## config.mk

```make
export PLATFORM = asap7
export DESIGN_NAME = state_dump_streamer
export DESIGN_NICKNAME = d
export VERILOG_FILES = /design/src/rtl/dump_pkg.sv /design/src/rtl/mask_next_index.sv /design/src/rtl/state_dump_streamer.sv
export SDC_FILE = /design/constraint.sdc
export NUM_CORES = 1
export LEC_CHECK = 0
export BUFFER_PORTS_ARGS = -buffer_cell BUFx2_ASAP7_75t_R
export CORE_ASPECT_RATIO = 2
export CORE_MARGIN = 1
export CORE_UTILIZATION = 45
export CORNER = WC
export CTS_CLUSTER_SIZE = 8
export DETAILED_ROUTE_END_ITERATION = 6
export MAX_ROUTING_LAYER = M5
export PLACE_DENSITY = 0.76
export SYNTH_ARGS = -nofsm -noshare
export SYNTH_HDL_FRONTEND = slang
export SYNTH_SLANG_ARGS = --single-unit
```

## constraint.sdc

```tcl
# times in ps, capacitances in fF
create_clock -name clk -period 1240 [get_ports clk]
set_clock_uncertainty 5 [all_clocks]
set_input_delay 62 -clock clk [delete_from_list [all_inputs] [get_ports clk]]
set_output_delay 62 -clock clk [all_outputs]
set_load 0.5 [all_outputs]
```

## src/rtl/dump_pkg.sv

```systemverilog
// dump_pkg: beat kind and FSM state encodings shared by the
// state dump streamer and its testbench.
package dump_pkg;

  typedef enum logic [1:0] {
    KIND_TIME = 2'd0,
    KIND_PC   = 2'd1,
    KIND_REG  = 2'd2,
    KIND_MEM  = 2'd3
  } kind_e;

  typedef enum logic [2:0] {
    IDLE = 3'd0,
    TIME = 3'd1,
    PC   = 3'd2,
    REGS = 3'd3,
    MEMS = 3'd4
  } state_e;

endpackage

```

## src/rtl/mask_next_index.sv

```systemverilog
// mask_next_index: lowest set bit of MASK strictly above cur,
// with found low when no such bit exists.
module mask_next_index #(
  parameter int REG_AW = 5,
  parameter logic [(1<<REG_AW)-1:0] MASK = '1
) (
  input  logic [REG_AW-1:0] cur,
  output logic [REG_AW-1:0] nxt,
  output logic              found
);

  localparam int N = 1 << REG_AW;

  // Descending scan so the lowest qualifying bit is written last.
  always_comb begin
    nxt   = '0;
    found = 1'b0;
    for (int i = N - 1; i >= 0; i--) begin
      if (MASK[i] && (i > int'(cur))) begin
        nxt   = REG_AW'(i);
        found = 1'b1;
      end
    end
  end

endmodule

```

## src/rtl/state_dump_streamer.sv

```systemverilog
// state_dump_streamer: walks masked registers and a memory window and
// streams a framed snapshot (time, PC, regs, mem) over valid/ready.
module state_dump_streamer
  import dump_pkg::*;
#(
  parameter int DATA_W = 32,
  parameter int REG_AW = 5,
  parameter int MEM_AW = 8,
  parameter int MEM_BASE = 0,
  parameter int MEM_WORDS = 32,
  parameter logic [(1<<REG_AW)-1:0] REG_MASK = 32'h3000_00E2,
  parameter int PERIOD = 0
) (
  input  logic              clk,
  input  logic              reset,
  input  logic              trigger,
  input  logic [DATA_W-1:0] pc_in,
  output logic [REG_AW-1:0] reg_raddr,
  input  logic [DATA_W-1:0] reg_rdata,
  output logic [MEM_AW-1:0] mem_raddr,
  input  logic [DATA_W-1:0] mem_rdata,
  output logic              out_valid,
  input  logic              out_ready,
  output logic [DATA_W-1:0] out_data,
  output logic [1:0]        out_kind,
  output logic [MEM_AW-1:0] out_idx,
  output logic              out_last,
  output logic              busy,
  output logic [7:0]        overrun_cnt
);

  localparam logic [MEM_AW-1:0] MEM_FIRST = MEM_AW'(MEM_BASE);
  localparam logic [MEM_AW-1:0] MEM_LAST =
    MEM_AW'(MEM_BASE + MEM_WORDS - 1);

  state_e state, state_n;
  logic busy_n, pend, pend_n;
  logic [7:0] ovr_n;
  logic [31:0] cycle_cnt;
  logic [DATA_W-1:0] pc_lat, pc_n;
  logic [DATA_W-1:0] time_lat, time_n;
  logic [REG_AW-1:0] rad_n, nxt;
  logic [MEM_AW-1:0] mad_n, i_n;
  logic [DATA_W-1:0] d_n;
  logic [1:0] k_n;
  logic v_n, l_n;
  logic found, auto_tick, start, load, done;

  mask_next_index #(
    .REG_AW(REG_AW),
    .MASK  (REG_MASK)
  ) u_next (
    .cur  (reg_raddr),
    .nxt  (nxt),
    .found(found)
  );

  if (PERIOD > 0) begin : g_period
    logic [31:0] per_cnt;
    always_ff @(posedge clk or posedge reset) begin
      if (reset) per_cnt <= '0;
      else if (per_cnt == 32'(PERIOD - 1)) per_cnt <= '0;
      else per_cnt <= per_cnt + 32'd1;
    end
    assign auto_tick = (per_cnt == 32'(PERIOD - 1));
  end else begin : g_noperiod
    assign auto_tick = 1'b0;
  end

  assign start = trigger | auto_tick;
  assign load  = !out_valid || out_ready;
  assign done  = out_valid && out_ready && out_last;

  always_ff @(posedge clk or posedge reset) begin
    if (reset) state <= IDLE;
    else state <= state_n;
  end

  always_comb begin
    state_n = state;
    busy_n  = busy;
    pend_n  = pend;
    ovr_n   = overrun_cnt;
    time_n  = time_lat;
    pc_n    = pc_lat;
    rad_n   = reg_raddr;
    mad_n   = mem_raddr;
    v_n     = out_valid;
    d_n     = out_data;
    k_n     = out_kind;
    i_n     = out_idx;
    l_n     = out_last;
    if (load) begin
      v_n = 1'b0;
      l_n = 1'b0;
    end
    if (busy && start && !done) begin
      if (!pend) pend_n = 1'b1;
      else if (overrun_cnt != 8'hFF) ovr_n = overrun_cnt + 8'd1;
    end
    unique case (state)
      IDLE: begin
        if (!busy) begin
          if (start) begin
            time_n  = DATA_W'(cycle_cnt);
            pc_n    = pc_in;
            busy_n  = 1'b1;
            state_n = TIME;
          end
        end else if (done) begin
          // Chained snapshot: TIME beat replaces the accepted last beat.
          if (pend || start) begin
            v_n     = 1'b1;
            d_n     = DATA_W'(cycle_cnt);
            k_n     = KIND_TIME;
            i_n     = '0;
            pc_n    = pc_in;
            pend_n  = pend && start;
            state_n = PC;
          end else begin
            busy_n = 1'b0;
          end
        end
      end
      TIME: if (load) begin
        v_n     = 1'b1;
        d_n     = time_lat;
        k_n     = KIND_TIME;
        i_n     = '0;
        state_n = PC;
      end
      PC: if (load) begin
        v_n = 1'b1;
        d_n = pc_lat;
        k_n = KIND_PC;
        i_n = '0;
        if (REG_MASK == '0) begin
          state_n = MEMS;
        end else begin
          state_n = REGS;
          rad_n   = REG_MASK[0] ? '0 : nxt;
        end
      end
      REGS: if (load) begin
        v_n = 1'b1;
        d_n = reg_rdata;
        k_n = KIND_REG;
        i_n = MEM_AW'(reg_raddr);
        if (found) begin
          rad_n = nxt;
        end else begin
          rad_n   = '0;
          state_n = MEMS;
        end
      end
      MEMS: if (load) begin
        v_n = 1'b1;
        d_n = mem_rdata;
        k_n = KIND_MEM;
        i_n = mem_raddr;
        if (mem_raddr == MEM_LAST) begin
          l_n     = 1'b1;
          mad_n   = MEM_FIRST;
          state_n = IDLE;
        end else begin
          mad_n = mem_raddr + MEM_AW'(1);
        end
      end
      default: state_n = IDLE;
    endcase
  end

  always_ff @(posedge clk or posedge reset) begin
    if (reset) begin
      cycle_cnt   <= '0;
      busy        <= 1'b0;
      pend        <= 1'b0;
      overrun_cnt <= '0;
      time_lat    <= '0;
      pc_lat      <= '0;
      reg_raddr   <= '0;
      mem_raddr   <= MEM_FIRST;
      out_valid   <= 1'b0;
      out_data    <= '0;
      out_kind    <= '0;
      out_idx     <= '0;
      out_last    <= 1'b0;
    end else begin
      cycle_cnt   <= cycle_cnt + 32'd1;
      busy        <= busy_n;
      pend        <= pend_n;
      overrun_cnt <= ovr_n;
      time_lat    <= time_n;
      pc_lat      <= pc_n;
      reg_raddr   <= rad_n;
      mem_raddr   <= mad_n;
      out_valid   <= v_n;
      out_data    <= d_n;
      out_kind    <= k_n;
      out_idx     <= i_n;
      out_last    <= l_n;
    end
  end

endmodule

```

==> key figures, run 1 <==
STA
  • Final WS setup: 490 ps
  • Final Hold Viols: 0
  • Unrepaired setup endpoints after global routing: false
  • FMAX: 1.33 GHz
  • Setup Viol. Count Final: 0
  • Setup TNS after final layout: 0 ps
  • Min Clock Period, post-route: 750 ps
  • Hold slack final: 4.41 ps
  • Worst-Margin Slew: 291 ps
  • Max Transition Viols Final: 0
  • Max_slew headroom: 0.0901
  • Final worst-path cycle share: 0.605

Power and ir drop
  • Switching share of power: 0.342
  • Clk network pwr share: 0.279
  • Internal power: 0.000340 W
  • P_leak: 1540 nW
  • PD cells: 3320 nW/µm²
  • Combinational Power Share: 0.415
  • Psw: 0.000177 W
  • Seq pwr share: 0.306
  • Worst vdd ir: 1580 µV

Logic synthesis
  • Synthesized-area fraction occupied by adder cells: 0
  • Post-synthesis compound-gate area fraction: 0.201
  • Seq/Total Area, Yosys: 0.507
  • Syn Area/Cell: 0.151 µm²
  • Synthesized area: 123 µm²
  • Syn Inst Count: 817
  • Synth top area share: 0.507
  • Largest family of logic cells by synthesized area: compound AO/OA/AOI/OAI gates
  • Synth Flop Type: DFFASRHQNx1
  • XOR/XNOR Fraction of Synth Area: 0.0481
  • Yosys warns: 1
  • Post-synth cell types: 31
  • Post-synthesis async set-or-reset flop share: 1.00
  • Simple-gate area share of the yosys netlist: 0.168
  • Synth Register Bits: 165
  • Top post-synthesis cells by area: DFFASRHQNx1 51%, OA21x2 5.2%, NOR2x1 5.0%
  • Synth area leader: DFFASRHQNx1

Detailed routing
  • Final ANT Viol Nets: 0
  • DRT Pass-1 Iters: 4
  • DRT Wirelength: 2890 µm
  • Initial DRC Count: 253
  • Via Count: 9,090
  • Wire per inst: 2.11 µm
  • # DRC: 0
  • Vias per inst: 6.64

Clock tree
  • Worst-Skew Late Latency: 116 ps
  • CTS tree: done
  • CTS max path bufs: 2
  • Worst-path clk slew: 20 ps
  • CTS Buf Count: 17
  • CTS sink count: 165
  • Clock Tree Root: BUFx8
  • CTS H-tree depth: 4

Floorplanning
  • FP Rows: 86
  • Full die area: 349 µm²
  • CORE AREA: 271 µm²
  • Die X: 13.7 µm
  • IO Pins: 166
  • Initial Utilization: 0.456
  • Die Span Y: 25.4 µm

Status
  • Status: finished, final reports clean

Worst setup path
  • Critical Path Source Type: flip-flop
  • R2r endpoint: pc_lat[25]
  • Worst Path Max Fanout: 57
  • CP Cell Sequence: AND3x1 > AND3x1 > BUFx5 > AO21x2 > BUFx3 > NOR2x1 > AO21x1
  • Worst EP required: 1336 ps
  • Crit Path Class: reg2reg
  • CP Capture Type: flip-flop
  • Stages on the worst setup path: 7
  • R2r setup slk: 490 ps
  • R2r startpoint: state[2]
  • Worst Reg-to-Reg Cells: 7
  • Most used cell along the critical path: AND3x1
  • CP top delay family: buffers and inverters
  • Worst path buffer plus inverter count: 2
  • CP max stage cell: DFFASRHQNx1
  • CP peak stage delay: 148 ps
  • Crit path DAT: 846 ps

Finish
  • Fill count: 1,411
  • Post-Layout Cell Count: 1,369
  • Nets: 1,284
  • Share of layout cells above drive strength 1: 0.338
  • Antenna diode count: 0
  • Finished Cell Area: 156 µm²
  • Synth-to-layout area growth: 26.8%

Global route
  • Largest net degree at the start of global routing: 70
  • Total grt overflow: 0
  • First-pass GRT wire length: 4460 µm
  • Vias in the first global route: 8,467
  • Global Route Usage Sum: 0.133

Placed design
  • IO buf count: 165
  • Placed Cells: 1,273
  • Setup WS pre-CTS: 512 ps
  • DP Area: 144 µm²
  • DPL Wire Length: 2050 µm
  • Routability cong.: 0.580

Worst hold path
  • Hold Path End: pc_lat[4]
  • Worst hold start: pc_in[4]
  • Hold Crit Class: in2reg
  • Hold path depth: 3

Run
  • Max Cap Viol: 0
[metrics by stage]
step,power [W],utilization
after floorplan,0.000321,-
after global placement,0.000371,0.533
after detailed placement,0.000373,0.533
after CTS,0.000521,0.576
after global routing,0.000537,0.578
final,0.000519,0.578
[metal layers]
metal  vias to the layer above  track usage  wire length (µm)
M4                          81       0.0303               280
M6                           0            -                 0
M1                        3312            -                 -
M5                           0       0.0300                87
M2                        5113        0.207               950
M7                           -            -                 0
M3                         584        0.227              1570
[timing repair]
action,in CTS,in global routing
setup buffers,0,0
hold buffers,59,5
resized for setup,0,0
hold endpoints to repair,32,8
[registers in the layout, summed over array words and instances, names as in the netlist, 2 cells and up]
register / count
mem_raddr: 8
out_kind: 2
state: 3
overrun_cnt: 8
out_idx: 8
pc_lat: 32
cycle_cnt: 32
time_lat: 32
reg_raddr: 4
out_data: 32
[power groups by stage]
stage	Combinational (W)	Clock [W]	Sequential [W]
floorplan	0.000164	0	0.000157
global placement	0.000211	0	0.000160
detailed placement	0.000213	0	0.000161
CTS	0.000216	0.000146	0.000159
global route	0.000227	0.000150	0.000160
finish	0.000216	0.000145	0.000159
[area by class of cell]
type | instances | area [µm²] | share of cell area
timing repair buffer | 238 | 17.5 | 0.112
multi-input combinational | 477 | 51.6 | 0.329
clock buffer | 28 | 7.04 | 0.0450
clock inverter | 4 | 0.350 | 0.00224
inverter | 120 | 5.29 | 0.0338
sequential | 165 | 62.5 | 0.400
tap | 172 | 5.02 | 0.0321
tie | 165 | 7.22 | 0.0461
[cells by family after synthesis]
group / Yosys count
other cells: 1
simple gates: 225
compound gates: 215
xor+xnor: 37
flops: 165
buf+inv: 174
[how the worst max path moves through the flow]
stage,end,from,slack [ps]
2_1_floorplan,busy,reset,381
3_3_place_gp,pc_lat[29],state[2],520
3_5_place_dp,pc_lat[0],state[2],512
4_1_cts,pc_lat[0],state[2],504
5_1_grt,pc_lat[25],state[2],472
6_report,pc_lat[25],state[2],490
[cell usage in the layout, fill, tap and decap left out, types with 16 or more instances in the layout]
master       count
DFFASRHQNx1    165
NAND2x1         32
INVx1          119
OA21x2          63
OR3x1           27
AOI21x1         16
XOR2x2          24
BUFx16f         16
OAI22x1         34
AO21x1          41
OR4x1           44
TIEHIx1        165
NOR2x1          71
AO22x1          34
BUFx2          238
AND2x2          20
[worst reg2reg max path: stages (launching register included)]
cell         delay, ps
DFFASRHQNx1        148
AND3x1              87
AND3x1              45
BUFx5               92
AO21x2             134
BUFx3              131
NOR2x1              57
AO21x1              41
[synthesized netlist by cell type, types with 3 or more instances]
library cell	instances
INVx1	120
DFFASRHQNx1	165
AND3x1	9
AND2x2	20
XOR2x2	24
XNOR2x2	13
OR4x1	44
OAI21x1	13
OR5x1	6
OA21x2	63
AOI22x1	4
AO21x1	42
AND4x1	3
AO22x1	35
AOI21x1	16
NAND2x1	32
OAI22x1	34
OR3x1	27
NOR2x1	71
OR2x2	9
BUFx2	52
No activity file was read; power rests on OpenSTA's default activity.
==> run 2, diff against run 1 <==
ABC_AREA = 1   (was not set)
PLACE_DENSITY = 0.75   (was 0.76)
clock period = 741 ps   (was 1240 ps; I/O delays follow)
==> run 2 against run 1 <==
Global-route usage rose by 0.35 points. Combinational power grew to 2.6 times the previous value. Core utilization increased by 2.0 points. Register-to-register slack worse by 380 ps. First-iteration DRC count down 41%. Worst hold slack worse by 0.68 ps. Maximum frequency is 19% higher. Count of clock-buffer cells in the layout fell by 3. Largest power group unchanged. Critical endpoint is now out_data[30]. Sequential share of layout area down 5.4 points. Cell count grew 23%.
==> key figures, run 2 <==
Detailed routing
  • DRT Wirelength: 3210 µm
  • Via Count: 10,300
  • Final ANT Viol Nets: 0
  • DRT Pass-1 Iters: 4
  • Initial DRC Count: 150
  • M2 WL: 1040 µm
  • Vias per inst: 6.08
  • M3 wire len: 1820 µm
  • # DRC: 0
  • Wire per inst: 1.90 µm
  • WL M4: 236 µm

Logic synthesis
  • Largest family of logic cells by synthesized area: simple AND/OR/NAND/NOR gates
  • Most frequent cells after synthesis: 170 x INVx1, 165 x DFFASRHQNx1, 160 x NOR2x1, 84 x NAND2x1, 77 x AO21x1
  • Synthesized-area fraction occupied by adder cells: 0
  • Count leader, synth: INVx1
  • Synth Register Bits: 165
  • Top post-synthesis cells by area: DFFASRHQNx1 45%, NOR2x1 10%, AOI22x1 6.2%
  • XOR/XNOR Fraction of Synth Area: 0.0419
  • Synthesized area: 138 µm²
  • Post-synthesis compound-gate area fraction: 0.204
  • Seq/Total Area, Yosys: 0.454
  • Simple-gate area share of the yosys netlist: 0.214
  • Syn Inst Count: 985
  • Synth top area share: 0.454
  • Synth area leader: DFFASRHQNx1
  • Syn Area/Cell: 0.140 µm²
  • Synth Flop Type: DFFASRHQNx1
  • Post-synth cell types: 31
  • Post-synthesis async set-or-reset flop share: 1.00
  • Yosys warns: 1

Floorplanning
  • Full die area: 384 µm²
  • FP Rows: 91
  • Die X: 14.4 µm
  • IO Pins: 166
  • Die Span Y: 26.7 µm
  • CORE AREA: 303 µm²
  • Initial Utilization: 0.455

Finish
  • Share of layout cells above drive strength 1: 0.316
  • Most frequent cells in the layout: 364 x BUFx2, 169 x INVx1, 165 x DFFASRHQNx1, 165 x TIEHIx1, 160 x NOR2x1
  • Antenna diode count: 0
  • Most common cell after layout, fill and taps aside: BUFx2
  • Synth-to-layout area growth: 31.3%
  • Nets: 1,592

STA
  • Max_slew headroom: 0.240
  • Setup Viol. Count Final: 0
  • Final WS setup: 112 ps
  • FMAX: 1.59 GHz
  • Worst-Margin Slew: 243 ps
  • Setup TNS after final layout: 0 ps
  • Min Clock Period, post-route: 629 ps
  • Max Transition Viols Final: 0
  • Unrepaired setup endpoints after global routing: false
  • Final worst-path cycle share: 0.849
  • Final Hold Viols: 0

Clock tree
  • Setup Fix Bufs, Post-CTS: 0
  • Clock Tree Root: BUFx8
  • Worst-Skew Late Latency: 114 ps
  • CTS Buf Count: 17
  • CTS sink count: 165
  • CTS max path bufs: 2
  • CTS H-tree depth: 4
  • Worst-path clk slew: 19 ps
  • CTS tree: done

Global route
  • Vias in the first global route: 10,300
  • Largest net degree at the start of global routing: 83
  • Total grt overflow: 0
  • First-pass GRT wire length: 5100 µm
  • Global Route Usage Sum: 0.136

Worst setup path
  • CP peak stage delay: 151 ps
  • Critical Path Source Type: flip-flop
  • CP max stage cell: DFFASRHQNx1
  • Crit Path Class: reg2reg
  • Most used cell along the critical path: BUFx2
  • Worst Path Max Fanout: 14
  • Crit path DAT: 698 ps
  • Worst path buffer plus inverter count: 4
  • CP top delay family: buffers and inverters
  • Worst EP required: 810 ps
  • CP Cell Sequence: INVx3 > NAND2x2 > NOR2x1 > BUFx2 > AOI22x1 > NAND2x1 > BUFx2 > AOI21x1 > BUFx2 > AOI21x1
  • CP Capture Type: flip-flop

Run
  • Max Cap Viol: 0

Placed design
  • Setup WS pre-CTS: 167 ps
  • DPL Wire Length: 2320 µm
  • IO buf count: 165
  • Routability cong.: 0.610

Power and ir drop
  • PD cells: 6100 nW/µm²
  • P_leak: 1750 nW
  • Worst vdd ir: 3520 µV

Worst hold path
  • Hold Crit Class: in2reg

Status
  • Status: finished, final reports clean
[run 2: cell count changes after synthesis, moves of 30 or more]
cell and change:
INVx1 +50, NAND2x1 +52, OA21x2 -60, AO21x1 +35, OAI22x1 -34, NOR2x1 +89, AOI21x1 +53, AO22x1 -30
OR4x1 -42, AOI22x1 +55
[run 2: timing repair]
item                                   CTS  global route
endpoints found under the hold margin  148             3
resized for setup                        0             0
hold buffers                           187             3
[run 2: cell families after synthesis]
family,Yosys count
other,1
buffers and inverters,222
AOI/OAI and AO/OA,245
xor gates and xnor gates,36
and+or+nand+nor,316
DFF,165
[run 2: worst paths after layout]
kind | depth (start not counted) | end | slack (ps) | from
worst max-delay path | 10 | out_data[30] | 112 | state[1]
worst min-delay path | 6 | out_data[10] | 4 | reg_rdata[10]
min in group asynchronous | 4 | pc_lat[27] | 18 | reset
worst max register to register | 10 | out_data[30] | 112 | state[1]
max in group asynchronous | 5 | out_data[29] | 486 | reset
worst min register to register | 1 | out_idx[1] | 78 | out_idx[1]
[run 2: where the power goes]
group | leakage (nW) | switching, W | internal, W
combinational | 1240 | 0.000310 | 0.000241
clock | 145 | 0.0000849 | 0.000146
sequential | 366 | 0.0000425 | 0.000277
[run 2: layout make-up]
class / instances / area [µm²]
Clock buffer: 25 / 6.46
Clock inverter: 6 / 0.496
Fill cell: 1569 / 122
Inverter: 174 / 7.79
Multi-Input combinational cell: 597 / 63.4
Sequential cell: 165 / 62.5
Tap cell: 182 / 5.31
Tie cell: 165 / 7.22
Timing Repair Buffer: 372 / 27.6
[run 2: stage by stage]
| stage | cells | hold slack, ps | utilization | power (W) | instance area [µm²] |
|---|---|---|---|---|---|
| floorplan | 1149 | 42.6 | - | 0.000717 | 145 |
| global placement | 1465 | 68.3 | 0.529 | 0.000801 | 160 |
| detailed placement | 1465 | 68.8 | 0.529 | 0.000806 | 160 |
| CTS | 1683 | 0.00892 | 0.597 | 0.00110 | 181 |
| global route | 1686 | 0.539 | 0.598 | 0.00114 | 181 |
| finish | 1686 | 3.73 | 0.598 | 0.00110 | 181 |
[run 2: metal layers]
metal,up-vias,share of wire,global-route usage
M6,0,0,-
M2,5687,0.32,0.198
M4,110,0.074,0.0265
M1,3955,-,-
M5,0,0.035,0.0286
M7,-,0,-
M3,501,0.57,0.249
[run 2: worst register-to-register path, stage delays in order, from the launching register on]
cell and delay [ps]:
DFFASRHQNx1 151, INVx3 55, NAND2x2 39, NOR2x1 70, BUFx2 102, AOI22x1 47, NAND2x1 23, BUFx2 32
AOI21x1 14, BUFx2 36, AOI21x1 18
==> run 3, diff against run 2 <==
PLACE_DENSITY = 0.78   (was 0.75)
clock period = 550 ps   (was 741 ps; I/O delays follow)
==> run 3 against run 2 <==
The flow now finishes with violations (negative hold slack). Critical endpoint is now out_data[3]. Cell count increased by 2.8%. Critical path depth decreased by 1. Via count increased by 3.7%. Sequential power increased by 32%. Worst hold slack got worse by 5.2 ps. Largest power group unchanged. Sequential share of layout area decreased by 0.68 points. Register-to-register slack got worse by 87 ps. Combinational power increased by 45%.
==> key figures, run 3 (same netlist as run 2, synthesis figures left out) <==
Finish
  • Area of the multi-input gates: 63.4 µm²
  • Fill count: 1,503
  • Nets: 1,639
  • FF/Latch Area: 62.5 µm²
  • Share of layout cells above drive strength 1: 0.337
  • Most frequent cells in the layout: 404 x BUFx2, 169 x INVx1, 165 x DFFASRHQNx1, 165 x TIEHIx1, 160 x NOR2x1
  • Antenna diode count: 0
  • Synth-to-layout area growth: 34.0%
  • Most common cell after layout, fill and taps aside: BUFx2

Placed design
  • Routability cong.: 0.618
  • IO buf count: 165
  • DPL Wire Length: 2410 µm

Worst setup path
  • R2r setup slk: 25 ps
  • CP Capture Type: flip-flop
  • Worst EP required: 620 ps
  • Crit path DAT: 595 ps
  • Critical Path Source Type: flip-flop
  • Worst Path Max Fanout: 40
  • Crit Path Class: reg2reg

Detailed routing
  • Final ANT Viol Nets: 0
  • Via Count: 10,600
  • Wire per inst: 1.92 µm
  • Initial DRC Count: 176
  • # DRC: 0
  • Vias per inst: 6.13
  • DRT Wirelength: 3330 µm
  • DRT Pass-1 Iters: 3

Floorplanning
  • Initial Utilization: 0.455
  • FP Rows: 91
  • Die Span Y: 26.7 µm
  • Die X: 14.4 µm
  • IO Pins: 166
  • CORE AREA: 303 µm²
  • Full die area: 384 µm²

Power and ir drop
  • Worst vdd ir: 4530 µV
  • PD cells: 8310 nW/µm²
  • Final Power: 0.00153 W
  • P_leak: 1810 nW

STA
  • Final worst-path cycle share: 0.955
  • Hold slack final: -1.52 ps
  • Setup TNS after final layout: 0 ps
  • Final Hold Viols: 2
  • Max_slew headroom: 0.239
  • FMAX: 1.90 GHz
  • Unrepaired setup endpoints after global routing: false
  • Min Clock Period, post-route: 525 ps
  • Setup Viol. Count Final: 0
  • Worst-Margin Slew: 244 ps
  • Max Transition Viols Final: 0

Clock tree
  • CTS sink count: 165
  • CTS H-tree depth: 4
  • Worst-Skew Late Latency: 116 ps
  • CTS max path bufs: 2
  • Clock Tree Root: BUFx8
  • CTS Buf Count: 17
  • Worst-path clk slew: 19 ps
  • CTS tree: done

Worst hold path
  • Hold Crit Class: in2async

Global route
  • Largest net degree at the start of global routing: 78
  • Global Route Usage Sum: 0.140
  • First-pass GRT wire length: 5220 µm
  • Vias in the first global route: 10,600
  • Total grt overflow: 0

Status
  • Failing checks: negative hold slack
  • Status: complete, but fails checks

Run
  • Max Cap Viol: 0
[run 3: cell types whose count changed in the layout (fill, tap and decap cells not counted)]
cell    before  now
BUFx2      364  404
BUFx3        2    7
BUFx5        6    2
BUFx6f       3    7
INVx5        0    4
INVx4        5    3
BUFx10       2    1
INVx6        1    2
[run 3: layout make-up]
class	instances	area share
Clock buffer	22	0.0331
Clock inverter	9	0.00458
Inverter	174	0.0422
Sequential cell	165	0.339
Multi-Input combinational cell	597	0.344
Tie cell	165	0.0391
Timing Repair Buffer	419	0.169
Tap cell	182	0.0288
[run 3: final timing paths]
path                                        to  cells after the start       start
worst max-delay path               out_data[3]                      9    state[0]
worst min-delay path              out_data[28]                      4       reset
worst max register to register     out_data[3]                      9    state[0]
worst min register to register      out_idx[5]                      1  out_idx[5]
max in group asynchronous         out_data[20]                      5       reset
min in group clk                overrun_cnt[6]                      5     trigger
[run 3: repair_timing]
action | CTS | global route
setup endpoints to repair | 0 | 23
hold buffers | 224 | 0
hold endpoints to repair | 142 | 0
setup buffers | 0 | 3
resized for setup | 0 | 1
[run 3: power by group]
group / switching (W) / internal [W] / total (W)
sequential: 0.0000496 / 0.000373 / 0.000423
combinational: 0.000441 / 0.000355 / 0.000798
clock: 0.000121 / 0.000191 / 0.000312
total: 0.000612 / 0.000920 / 0.00153
[run 3: metal layers]
layer  up-vias  routed length, µm  global-route usage
M7           -                  0                   -
M6           0                  0                   -
M5           0                143              0.0368
M4         122                265              0.0235
M3         634               1920               0.259
M2        5823               1000               0.198
M1        4049                  -                   -
[run 3: worst max-delay path: stages, from the launching register on]
cell	delay, ps
DFFASRHQNx1	91
BUFx2	56
INVx4	35
NAND3x2	27
NAND2x2	32
OAI21x1	35
NAND2x2	32
BUFx6f	60
NOR2x1	47
AOI21x1	25
[run 3: per-stage QoR]
stage | utilization | cell area [µm²] | cells | worst slack (ps)
floorplan | - | 145 | 1149 | 115
global placement | 0.532 | 161 | 1475 | 58.2
finish | 0.610 | 184 | 1733 | 25.0
detailed placement | 0.532 | 161 | 1475 | 48.9
global route | 0.610 | 184 | 1733 | 6.78
CTS | 0.609 | 184 | 1730 | 7.74
